$ cat src/rtl/rr_ring_arbiter.sv
// Round-robin arbiter with a rotating one-hot token and per-grant time slicing.
// Latency: grant rises 1 cycle after req is sampled in IDLE; two grant-low cycles between grants.
// Backpressure: en low blocks new grants only; a grant ends on req drop or slice expiry.
module rr_ring_arbiter #(
    parameter int N     = 4,
    parameter int SLICE = 8,
    parameter int CW    = $clog2(SLICE + 1)
) (
    input  logic          clk,
    input  logic          rst,
    input  logic          en,
    input  logic [N-1:0]  req,
    output logic [N-1:0]  grant,
    output logic          grant_valid,
    output logic [N-1:0]  ptr,
    output logic [CW-1:0] slice_cnt,
    output logic          timeout,
    output logic          busy
);

    localparam logic [1:0] S_IDLE  = 2'd0;
    localparam logic [1:0] S_GRANT = 2'd1;
    localparam logic [1:0] S_GAP   = 2'd2;

    localparam logic [N-1:0]  ONE_N    = {{(N-1){1'b0}}, 1'b1};
    localparam logic [CW-1:0] ONE_CW   = {{(CW-1){1'b0}}, 1'b1};
    localparam logic [CW-1:0] SLICE_CW = CW'(SLICE);

    logic [1:0]   state;
    logic [N-1:0] mask_hi;
    logic [N-1:0] req_hi;
    logic [N-1:0] winner;
    logic         expired;
    logic         still_req;
    logic         release_now;

    // Winner search: lowest requester at or above the token, else lowest overall (wrap).
    // ptr is one-hot, so ptr-1 marks every bit below the token.
    always_comb begin
        mask_hi = ~(ptr - ONE_N);
        req_hi  = req & mask_hi;
        if (|req_hi) begin
            winner = req_hi & (~req_hi + ONE_N);
        end else begin
            winner = req & (~req + ONE_N);
        end
    end

    // Release decision for the live grant; a dropped req wins over expiry for the timeout flag.
    always_comb begin
        expired     = (slice_cnt == SLICE_CW);
        still_req   = |(req & grant);
        release_now = !still_req || expired;
    end

    // Arbitration state machine; all outputs other than the ORs are registered here.
    always_ff @(posedge clk) begin
        if (rst) begin
            state     <= S_IDLE;
            grant     <= '0;
            ptr       <= ONE_N;
            slice_cnt <= '0;
            timeout   <= 1'b0;
        end else begin
            case (state)
                S_IDLE: begin
                    timeout <= 1'b0;
                    if (en && (|req)) begin
                        grant     <= winner;
                        slice_cnt <= ONE_CW;
                        state     <= S_GRANT;
                    end
                end
                S_GRANT: begin
                    if (release_now) begin
                        grant     <= '0;
                        slice_cnt <= '0;
                        // Token moves just past the requester that was served.
                        ptr       <= {grant[N-2:0], grant[N-1]};
                        timeout   <= expired && still_req;
                        state     <= S_GAP;
                    end else begin
                        slice_cnt <= slice_cnt + ONE_CW;
                        timeout   <= 1'b0;
                    end
                end
                S_GAP: begin
                    timeout <= 1'b0;
                    state   <= S_IDLE;
                end
                default: begin
                    grant     <= '0;
                    slice_cnt <= '0;
                    timeout   <= 1'b0;
                    state     <= S_IDLE;
                end
            endcase
        end
    end

    assign grant_valid = |grant;
    assign busy        = (state != S_IDLE);

endmodule
$ cat config.mk
export PLATFORM = ihp-sg13g2
export DESIGN_NAME = rr_ring_arbiter
export DESIGN_NICKNAME = d
export VERILOG_FILES = /design/src/rtl/rr_ring_arbiter.sv
export SDC_FILE = /design/constraint.sdc
export NUM_CORES = 1
export LEC_CHECK = 0
export BUFFER_PORTS_ARGS = -buffer_cell sg13g2_buf_1
export CORE_AREA = 24 24 87 90
export CTS_BUF_LIST = sg13g2_buf_16
export DETAILED_ROUTE_END_ITERATION = 10
export DIE_AREA = 0 0 111 114
export GPL_ROUTABILITY_DRIVEN = 0
export PLACE_DENSITY = 0.66
export SYNTH_ARGS = -nofsm -noshare
export SYNTH_HDL_FRONTEND = slang
export SYNTH_SLANG_ARGS = --single-unit
$ cat constraint.sdc
create_clock -name clk -period 1.35 [get_ports clk]
set_clock_uncertainty 0.05 [all_clocks]
set_input_delay 0.27 -clock clk [delete_from_list [all_inputs] [get_ports clk]]
set_output_delay 0.27 -clock clk [all_outputs]
set_load 0.02 [all_outputs]
==> results of run 1 <==
sequential cells by signal (all words and copies together) (netlist names):
signal	cells
grant	4
ptr	4
slice_cnt	4
state	2
timeout	1
worst register-to-register path, stage by stage (launching register included):
cell,delay (ns)
dfrbpq_1,0.24
nor2_1,0.25
nand2_1,0.13
a221oi_1,0.16
a21oi_1,0.11
o21ai_1,0.10
worst paths after layout:
| check | slack, ns | cells after the start | end |
|---|---|---|---|
| worst max-delay path | 0.17 | 5 | grant[0] |
| worst min-delay path | 0.29 | 2 | slice_cnt[3] |
| worst max register to register | 0.17 | 5 | grant[0] |
| worst min register to register | 0.29 | 2 | slice_cnt[3] |
kinds of logic (layout without fill, tap and decap cells):
| group | count (synthesis) | in the layout | share of synthesized area |
|---|---|---|---|
| simple gates | 59 | 59 | 0.3110 |
| compound gates | 35 | 35 | 0.2118 |
| flops | 15 | 15 | 0.4314 |
| buf+inv | 6 | 44 | 0.02024 |
| mux | 2 | 2 | 0.02130 |
| other cells | 1 | 15 | 0.004261 |
per-stage QoR:
stage	total power, mW	instances	instance area [sq um]	util	setup WS (ns)
after floorplan	0.7167	132	1805	-	0.1515
after global placement	0.7629	164	2038	0.5358	0.06405
after detailed placement	0.7632	164	2038	0.5358	0.07496
after CTS	1.475	170	2270	0.5969	0.1902
after global routing	1.513	170	2270	0.5969	0.07291
final	1.469	170	2270	0.5969	0.1652
synthesized netlist by cell type:
master,count,share of area
a21o_1,4,0.030
or2_1,2,0.011
nor3_1,3,0.016
nand3b_1,1,0.0075
nand2_1,8,0.034
and4_1,1,0.0085
nand2b_2,1,0.0085
dfrbpq_1,15,0.43
a221oi_1,2,0.017
tiehi,1,0.0043
or2_2,2,0.013
or4_2,1,0.0096
or4_1,1,0.0085
nor4_1,1,0.0064
buf_1,1,0.0043
nor2_2,1,0.0064
mux2_1,2,0.021
o21ai_1,10,0.053
a21oi_2,1,0.0085
nand4_1,2,0.013
a21oi_1,11,0.059
and3_1,1,0.0075
nor2b_1,10,0.053
a22oi_1,7,0.045
inv_1,5,0.016
nor2_1,18,0.077
nand3_1,6,0.032
area by class of cell:
class | count | area share
Clock buffer | 5 | 0.09992
Clock inverter | 1 | 0.002398
Inverter | 5 | 0.01199
Multi-Input combinational cell | 96 | 0.4085
Sequential cell | 15 | 0.3237
Tie cell | 15 | 0.04796
Timing Repair Buffer | 33 | 0.1055
metal layers:
metal | global-route usage | part of all wire | vias up
Metal3 | 0.06905 | 0.45 | 8
Metal1 | - | - | 525
Metal2 | 0.1041 | 0.54 | 422
Metal4 | 0 | 0.0032 | 0
Metal5 | 0 | 0 | -
power groups by stage:
stage	registers (mW)	logic, mW	clock network (mW)
after global routing	0.632	0.145	0.736
after floorplan	0.639	0.0775	0
final	0.630	0.130	0.709
after CTS	0.630	0.130	0.715
after global placement	0.634	0.129	0
after detailed placement	0.634	0.129	0
==> impl_metrics.py, run 1 <==
metrics = {
    "outcome": {
        "outcome": "complete, no violations",
    },
    "global_route": {
        "grt_max_degree": 9,
        "grt_pass1_vias": 973,
        "track_usage": 0.04215,
        "grt_pass1_wl_um": 5839,
        "grt_overflow": 0,
        "antenna_found_initial": 0,
    },
    "floorplanning": {
        "dieArea_sq_um": 12650,
        "ioPinCount": 22,
        "die_x_um": 111,
        "rows": 16,
        "tap_cells": 0,
        "dieHeight_um": 114,
        "core_area_sq_um": 3803,
        "start_util": 0.4480,
    },
    "finish": {
        "diodes": 0,
        "regArea_sq_um": 734.8,
        "layout-drive-gt1-share": 0.06471,
        "syn_to_final_growth_pct": 33.23,
        "multi_input_area_sq_um": 927.2,
        "layout_common_cells": "buf_1, nor2_1, dfrbpq_1, tiehi, a21oi_1",
        "layout_commonest_cell": "buf_1",
        "nets": 178,
        "fillers": 224,
    },
    "timing": {
        "min_period_ns": 1.185,
        "fmax_mhz": 844.0,
        "relSlewSlack": 0.8946,
        "hold_viol": 0,
        "finalCritPeriodShare": 0.8776,
        "drv_fanout": 0,
        "setup_viol": 0,
        "grt_setup_unrepaired": "no",
        "tightest_slew_ns": 0.2644,
        "timing.final.max_slew_violations": 0,
        "setup-tns-final_ns": 0,
        "holdWs_ns": 0.2853,
    },
    "place": {
        "dp_hpwl_um": 3052,
        "port_buffers": 21,
    },
    "routing": {
        "metal3_wirelength_um": 1705,
        "wl_per_cell_um": 22.06,
        "drc_errors": 0,
        "drt_iter0_drc": 57,
        "totalWireLength_um": 3750,
        "via_count": 955,
        "vias_per_cell": 5.618,
        "drtAntennaViolNets": 0,
        "first_pass_iters": 4,
        "wl_metal4_um": 12,
        "drt-metal2-wl_um": 2032,
    },
    "clock_network": {
        "ctsResizeCount": 0,
        "postCtsHoldBufs": 0,
        "cts_sinks": 15,
        "clock_latency_ns": 0.13,
        "cts-buffers-inserted": 5,
        "cts_setup_buffers": 0,
        "htreeDepth": 2,
        "root_buffer": "buf_16",
        "cts_tree": "done",
        "clkTransAtPathRegs_ns": 0.02,
        "cts_buffer_depth": 2,
    },
    "logic_synthesis": {
        "ys_ff_latch": 15,
        "synth_warnings": 1,
        "syn_area_per_cell_sq_um": 14.44,
        "yosysUniqueCellTypes": 27,
        "yosysSeqAreaShare": 0.4314,
        "netlist_area_sq_um": 1704,
        "netlist_instances": 118,
    },
    "worst_setup_path": {
        "critPathLaunchType": "flip-flop",
        "endpoint_kind": "flip-flop",
        "r2r_start": "ptr[1]",
        "crit_buf_inv": 0,
        "path_max_fanout": 8,
        "arrival_ns": 1.13,
        "crit_path_max_incr_delay_ns": 0.25,
        "crit_type": "flip-flop to flip-flop",
        "critPathTopFamily": "simple AND/OR/NAND/NOR gates",
        "critPathSlowestCell": "nor2_1",
        "crit_required_ns": 1.30,
        "crit_start": "ptr[1]",
        "crit_path_cell_trace": "nor2_1 -> nand2_1 -> a221oi_1 -> a21oi_1 -> o21ai_1",
    },
    "power": {
        "p_leak_nw": 105.8,
        "pwr-share-comb": 0.089,
        "power.internal_mw": 1.208,
        "seq_power_share": 0.429,
        "power_switching_share": 0.1776,
        "clkPwrFrac": 0.482,
        "powerDensity_nw_per_um2": 647.2,
        "vdd_ir_drop_max_mv": 4.682,
        "p_switching_mw": 0.2609,
    },
    "flow_run": {
        "max_cap_viol_count": 0,
    },
    "worst_hold_path": {
        "hp-start": "slice_cnt[3]",
        "hold_class": "flip-flop to flip-flop",
    },
}
(Power assumes the default switching activity.)
==> run 2, diff against run 1 <==
- PLACE_DENSITY: 0.66 -> 0.69
- clock period: 1.35 -> 1.05 ns (I/O delays scaled with it)
==> impl_metrics.py, run 2 (same netlist as run 1, synthesis figures left out) <==
metrics = {
    "routing": {
        "metal3_wirelength_um": 1881,
        "highest_layer": "Metal4",
        "totalWireLength_um": 4464,
        "wl_metal4_um": 238,
        "vias_per_cell": 5.585,
        "first_pass_iters": 4,
        "drt-metal2-wl_um": 2344,
        "drtAntennaViolNets": 0,
        "wl_per_cell_um": 22.32,
        "via_count": 1117,
        "drc_errors": 0,
        "drt_iter0_drc": 100,
    },
    "global_route": {
        "grt_pass1_wl_um": 6544,
        "grt_pass1_vias": 1109,
        "grt_max_degree": 9,
        "track_usage": 0.04864,
        "antenna_found_initial": 0,
        "grt_overflow": 0,
    },
    "outcome": {
        "outcome": "finished, violations left",
        "violations": "setup timing",
    },
    "finish": {
        "regArea_sq_um": 743.9,
        "layout-drive-gt1-share": 0.1700,
        "largest_registers": "grant: 4 flops, ptr: 4 flops, slice_cnt: 4 flops",
        "post-route-util": 0.6737,
        "syn_to_final_growth_pct": 50.37,
        "layout_commonest_cell": "buf_1",
        "layout_common_cells": "buf_1, nor2_1, tiehi",
        "fillers": 195,
        "diodes": 0,
        "multi_input_area_sq_um": 961.6,
        "nets": 206,
    },
    "timing": {
        "relSlewSlack": 0.9256,
        "grt_setup_unrepaired": "yes",
        "hold_viol": 0,
        "setup-tns-final_ns": -0.07823,
        "drv_fanout": 0,
        "finalCritPeriodShare": 1.024,
        "setup_viol": 6,
        "holdWs_ns": 0.2797,
        "tightest_slew_ns": 0.1865,
        "timing.final.max_slew_violations": 0,
        "min_period_ns": 1.076,
        "fmax_mhz": 929.7,
        "fin_ws_ns": -0.02562,
    },
    "worst_setup_path": {
        "r2r_setup_slack_ns": -0.03,
        "r2r_end": "grant[3]",
        "endpoint_kind": "flip-flop",
        "endpoint": "grant[3]",
        "path_max_fanout": 4,
        "r2r_start": "grant[0]",
        "crit_required_ns": 1.01,
        "reg2reg_depth": 5,
        "crit_type": "flip-flop to flip-flop",
        "arrival_ns": 1.04,
        "critPathLaunchType": "flip-flop",
        "crit_start": "grant[0]",
    },
    "clock_network": {
        "cts_sinks": 15,
        "clock_latency_ns": 0.13,
        "cts_tree": "done",
        "cts-buffers-inserted": 5,
        "clkTransAtPathRegs_ns": 0.02,
        "root_buffer": "buf_16",
        "cts_buffer_depth": 2,
        "htreeDepth": 2,
    },
    "worst_hold_path": {
        "whs_path_depth": 2,
        "hold_class": "flip-flop to flip-flop",
    },
    "floorplanning": {
        "ioPinCount": 22,
        "die_x_um": 111,
        "core_area_sq_um": 3803,
        "start_util": 0.4480,
        "dieHeight_um": 114,
        "tap_cells": 0,
        "rows": 16,
        "dieArea_sq_um": 12650,
    },
    "place": {
        "port_buffers": 21,
        "dp_hpwl_um": 3381,
    },
    "power": {
        "vdd_ir_drop_max_mv": 5.424,
        "p_leak_nw": 94.77,
        "powerDensity_nw_per_um2": 762.1,
    },
    "flow_run": {
        "max_cap_viol_count": 0,
    },
}
[run 2: cell count changes in the layout (fill, tap and decap cells not counted), moves of 3 or more]
| cell | change |
|---|---|
| buf_1 | +18 |
| buf_2 | +9 |
| dfrbpq_1 | -5 |
| dfrbpq_2 | +5 |
| nor2_1 | -3 |
| nor2_2 | +3 |
[run 2: routing by layer]
metal   vias up  track usage
Metal1      591            -
Metal2      477       0.1257
Metal3       49      0.07417
Metal4        0     0.001928
Metal5        -            0
[run 2: per-stage QoR]
| stage | worst slack [ns] | cells | power [mW] | area (sq um) |
|---|---|---|---|---|
| floorplan | -0.1061 | 132 | 0.9236 | 1813 |
| global placement | -0.1062 | 184 | 1.000 | 2192 |
| detailed placement | -0.1159 | 184 | 1.005 | 2192 |
| CTS | 0.003131 | 192 | 1.935 | 2446 |
| global route | -0.06606 | 200 | 2.008 | 2562 |
| finish | -0.02562 | 200 | 1.952 | 2562 |
[run 2: worst min-delay path by stage]
stage                       from            to  slack [ns]
floorplan                 req[0]      grant[0]        0.27
global placement    slice_cnt[3]  slice_cnt[3]        0.27
detailed placement  slice_cnt[3]  slice_cnt[3]        0.27
CTS                 slice_cnt[3]  slice_cnt[3]        0.28
global route              req[0]      grant[0]        0.30
finish              slice_cnt[3]  slice_cnt[3]        0.28
[run 2: power breakdown]
group	internal (mW)	switching [mW]
Clock	0.700	0.230
Combinational	0.0861	0.130
Sequential	0.799	0.00791
[run 2: repair_timing]
item / 4_1_cts / 5_1_grt
hold buffers: 0 / 0
gates resized for setup: 1 / 19
pin swaps: 0 / 8
endpoints found under the setup margin: 1 / 13
setup buffers: 0 / 8
[run 2: cell type report]
type | instances | share of cell area
clock buffers | 5 | 0.08853
clock inverters | 3 | 0.006374
inverters | 5 | 0.01133
multi-input cells | 96 | 0.3754
flip-flops and latches | 15 | 0.2904
tie cells | 15 | 0.04249
repair buffers | 61 | 0.1856
[run 2: critical path, cell delays in order (launching register included)]
cell and delay [ns]:
dfrbpq_2 0.18, a22oi_1 0.10, a221oi_1 0.22, buf_1 0.12, or2_2 0.12, mux2_1 0.16
==> run 3, diff against run 2 <==
- MAX_ROUTING_LAYER: default -> Metal4
==> impl_metrics.py, run 3 (same netlist as run 1, synthesis figures left out) <==
metrics = {
    "outcome": {
        "outcome": "finished, violations left",
        "violations": "setup timing",
    },
    "worst_setup_path": {
        "crit_buf_inv": 1,
        "critPathTopFamily": "compound AO/OA/AOI/OAI gates",
        "critPathSlowestCell": "a221oi_1",
        "critPathLaunchType": "flip-flop",
        "reg2reg_depth": 5,
        "crit_required_ns": 1.01,
        "r2r_setup_slack_ns": -0.02,
        "arrival_ns": 1.03,
        "path_max_fanout": 4,
        "crit_type": "flip-flop to flip-flop",
        "r2r_start": "grant[0]",
        "crit_path_cell_trace": "a22oi_1 -> a221oi_1 -> buf_1 -> or2_2 -> mux2_1",
        "crit_path_max_incr_delay_ns": 0.22,
        "r2r_end": "grant[3]",
        "endpoint_kind": "flip-flop",
    },
    "timing": {
        "relSlewSlack": 0.9258,
        "min_period_ns": 1.069,
        "setup_viol": 4,
        "hold_viol": 0,
        "setup-tns-final_ns": -0.05180,
        "finalCritPeriodShare": 1.018,
        "tightest_slew_ns": 0.1861,
        "grt_setup_unrepaired": "yes",
        "timing.final.max_slew_violations": 0,
        "fin_ws_ns": -0.01858,
        "drv_fanout": 0,
        "fmax_mhz": 935.8,
    },
    "floorplanning": {
        "tap_cells": 0,
        "die_x_um": 111,
        "core_area_sq_um": 3803,
        "start_util": 0.4480,
        "dieArea_sq_um": 12650,
        "ioPinCount": 22,
        "dieHeight_um": 114,
        "rows": 16,
    },
    "routing": {
        "drtAntennaViolNets": 0,
        "vias_per_cell": 5.590,
        "metal3_wirelength_um": 1884,
        "via_count": 1118,
        "first_pass_iters": 4,
        "drt_iter0_drc": 95,
        "wl_metal4_um": 227,
        "totalWireLength_um": 4470,
        "drt-metal2-wl_um": 2358,
        "wl_per_cell_um": 22.35,
        "drc_errors": 0,
    },
    "global_route": {
        "track_usage": 0.06801,
        "grt_pass1_wl_um": 6573,
        "grt_pass1_vias": 1103,
        "grt_overflow": 0,
        "grt_max_degree": 9,
        "antenna_found_initial": 0,
    },
    "finish": {
        "fillers": 195,
        "stdcell_count": 200,
        "layout_commonest_cell": "buf_1",
        "nets": 206,
        "diodes": 0,
        "syn_to_final_growth_pct": 50.37,
        "largest_registers": "grant: 4 flops, ptr: 4 flops, slice_cnt: 4 flops",
        "layout-drive-gt1-share": 0.1700,
        "layout_common_cells": "buf_1, nor2_1, tiehi",
    },
    "power": {
        "vdd_ir_drop_max_mv": 5.428,
        "p_total_mw": 1.951,
        "p_leak_nw": 94.77,
        "powerDensity_nw_per_um2": 761.7,
    },
    "place": {
        "dp_hpwl_um": 3381,
        "port_buffers": 21,
        "place_inst": 184,
        "pre_cts_ws_ns": -0.1159,
    },
    "clock_network": {
        "cts-buffers-inserted": 5,
        "cts_buffer_depth": 2,
        "postCtsHoldBufs": 0,
        "root_buffer": "buf_16",
        "cts_tree": "done",
        "clkTransAtPathRegs_ns": 0.02,
        "cts_sinks": 15,
        "clock_latency_ns": 0.13,
        "htreeDepth": 2,
    },
    "worst_hold_path": {
        "hp-start": "slice_cnt[3]",
        "hold_class": "flip-flop to flip-flop",
        "whs_path_depth": 2,
        "worstHoldEndpoint": "slice_cnt[3]",
    },
    "flow_run": {
        "max_cap_viol_count": 0,
    },
}
## run 3: through the flow
| step | hold WS (ns) | cell area (sq um) | utilization |
|---|---|---|---|
| 2_1_floorplan | 0.2684 | 1813 | - |
| 3_5_place_dp | 0.2707 | 2192 | 0.5763 |
| 4_1_cts | 0.2768 | 2446 | 0.6431 |
| 3_3_place_gp | 0.2707 | 2192 | 0.5763 |
| 6_report | 0.2801 | 2562 | 0.6737 |
| 5_1_grt | 0.2973 | 2562 | 0.6737 |
## run 3: worst max path at each step
stage | cells past startpoint | end | slack [ns] | startpoint
final | 5 | grant[3] | -0.02 | grant[0]
after CTS | 6 | grant[2] | 0.003 | ptr[1]
after detailed placement | 7 | slice_cnt[2] | -0.12 | req[3]
after floorplan | 4 | grant[3] | -0.11 | grant[3]
after global placement | 7 | grant[2] | -0.11 | req[1]
after global routing | 5 | grant[3] | -0.07 | grant[0]
## run 3: worst min-delay path, cell delays in order (launching register included)
cell      delay, ns
dfrbpq_1       0.19
a22oi_1        0.07
nor2_1         0.04
## run 3: cell type report
type                            instances  area (sq um)  share of cell area
Inverter                                5         29.03             0.01133
Multi-Input combinational cell         96         961.6              0.3754
Clock buffer                            5         226.8             0.08853
Tie cell                               15         108.9             0.04249
Timing Repair Buffer                   61         475.4              0.1856
Sequential cell                        15         743.9              0.2904
Clock inverter                          3         16.33            0.006374
## run 3: timing repair
item                                    4_1_cts  5_1_grt
resized for setup                             1       19
setup buffers                                 0        8
endpoints found under the setup margin        1       13
endpoints found under the hold margin         0        0
pin swaps                                     0        8
## run 3: power by group
part / switching [mW] / internal (mW)
Combinational: 0.129 / 0.0861
Clock: 0.229 / 0.700
Sequential: 0.00780 / 0.799
Total: 0.366 / 1.58
## run 3: layer usage
| layer | vias to the layer above | part of all wire | global-route usage |
|---|---|---|---|
| Metal1 | 591 | - | - |
| Metal3 | 40 | 0.42 | 0.07445 |
| Metal4 | 0 | 0.051 | 0.0003857 |
| Metal5 | - | 0 | - |
| Metal2 | 487 | 0.53 | 0.1269 |
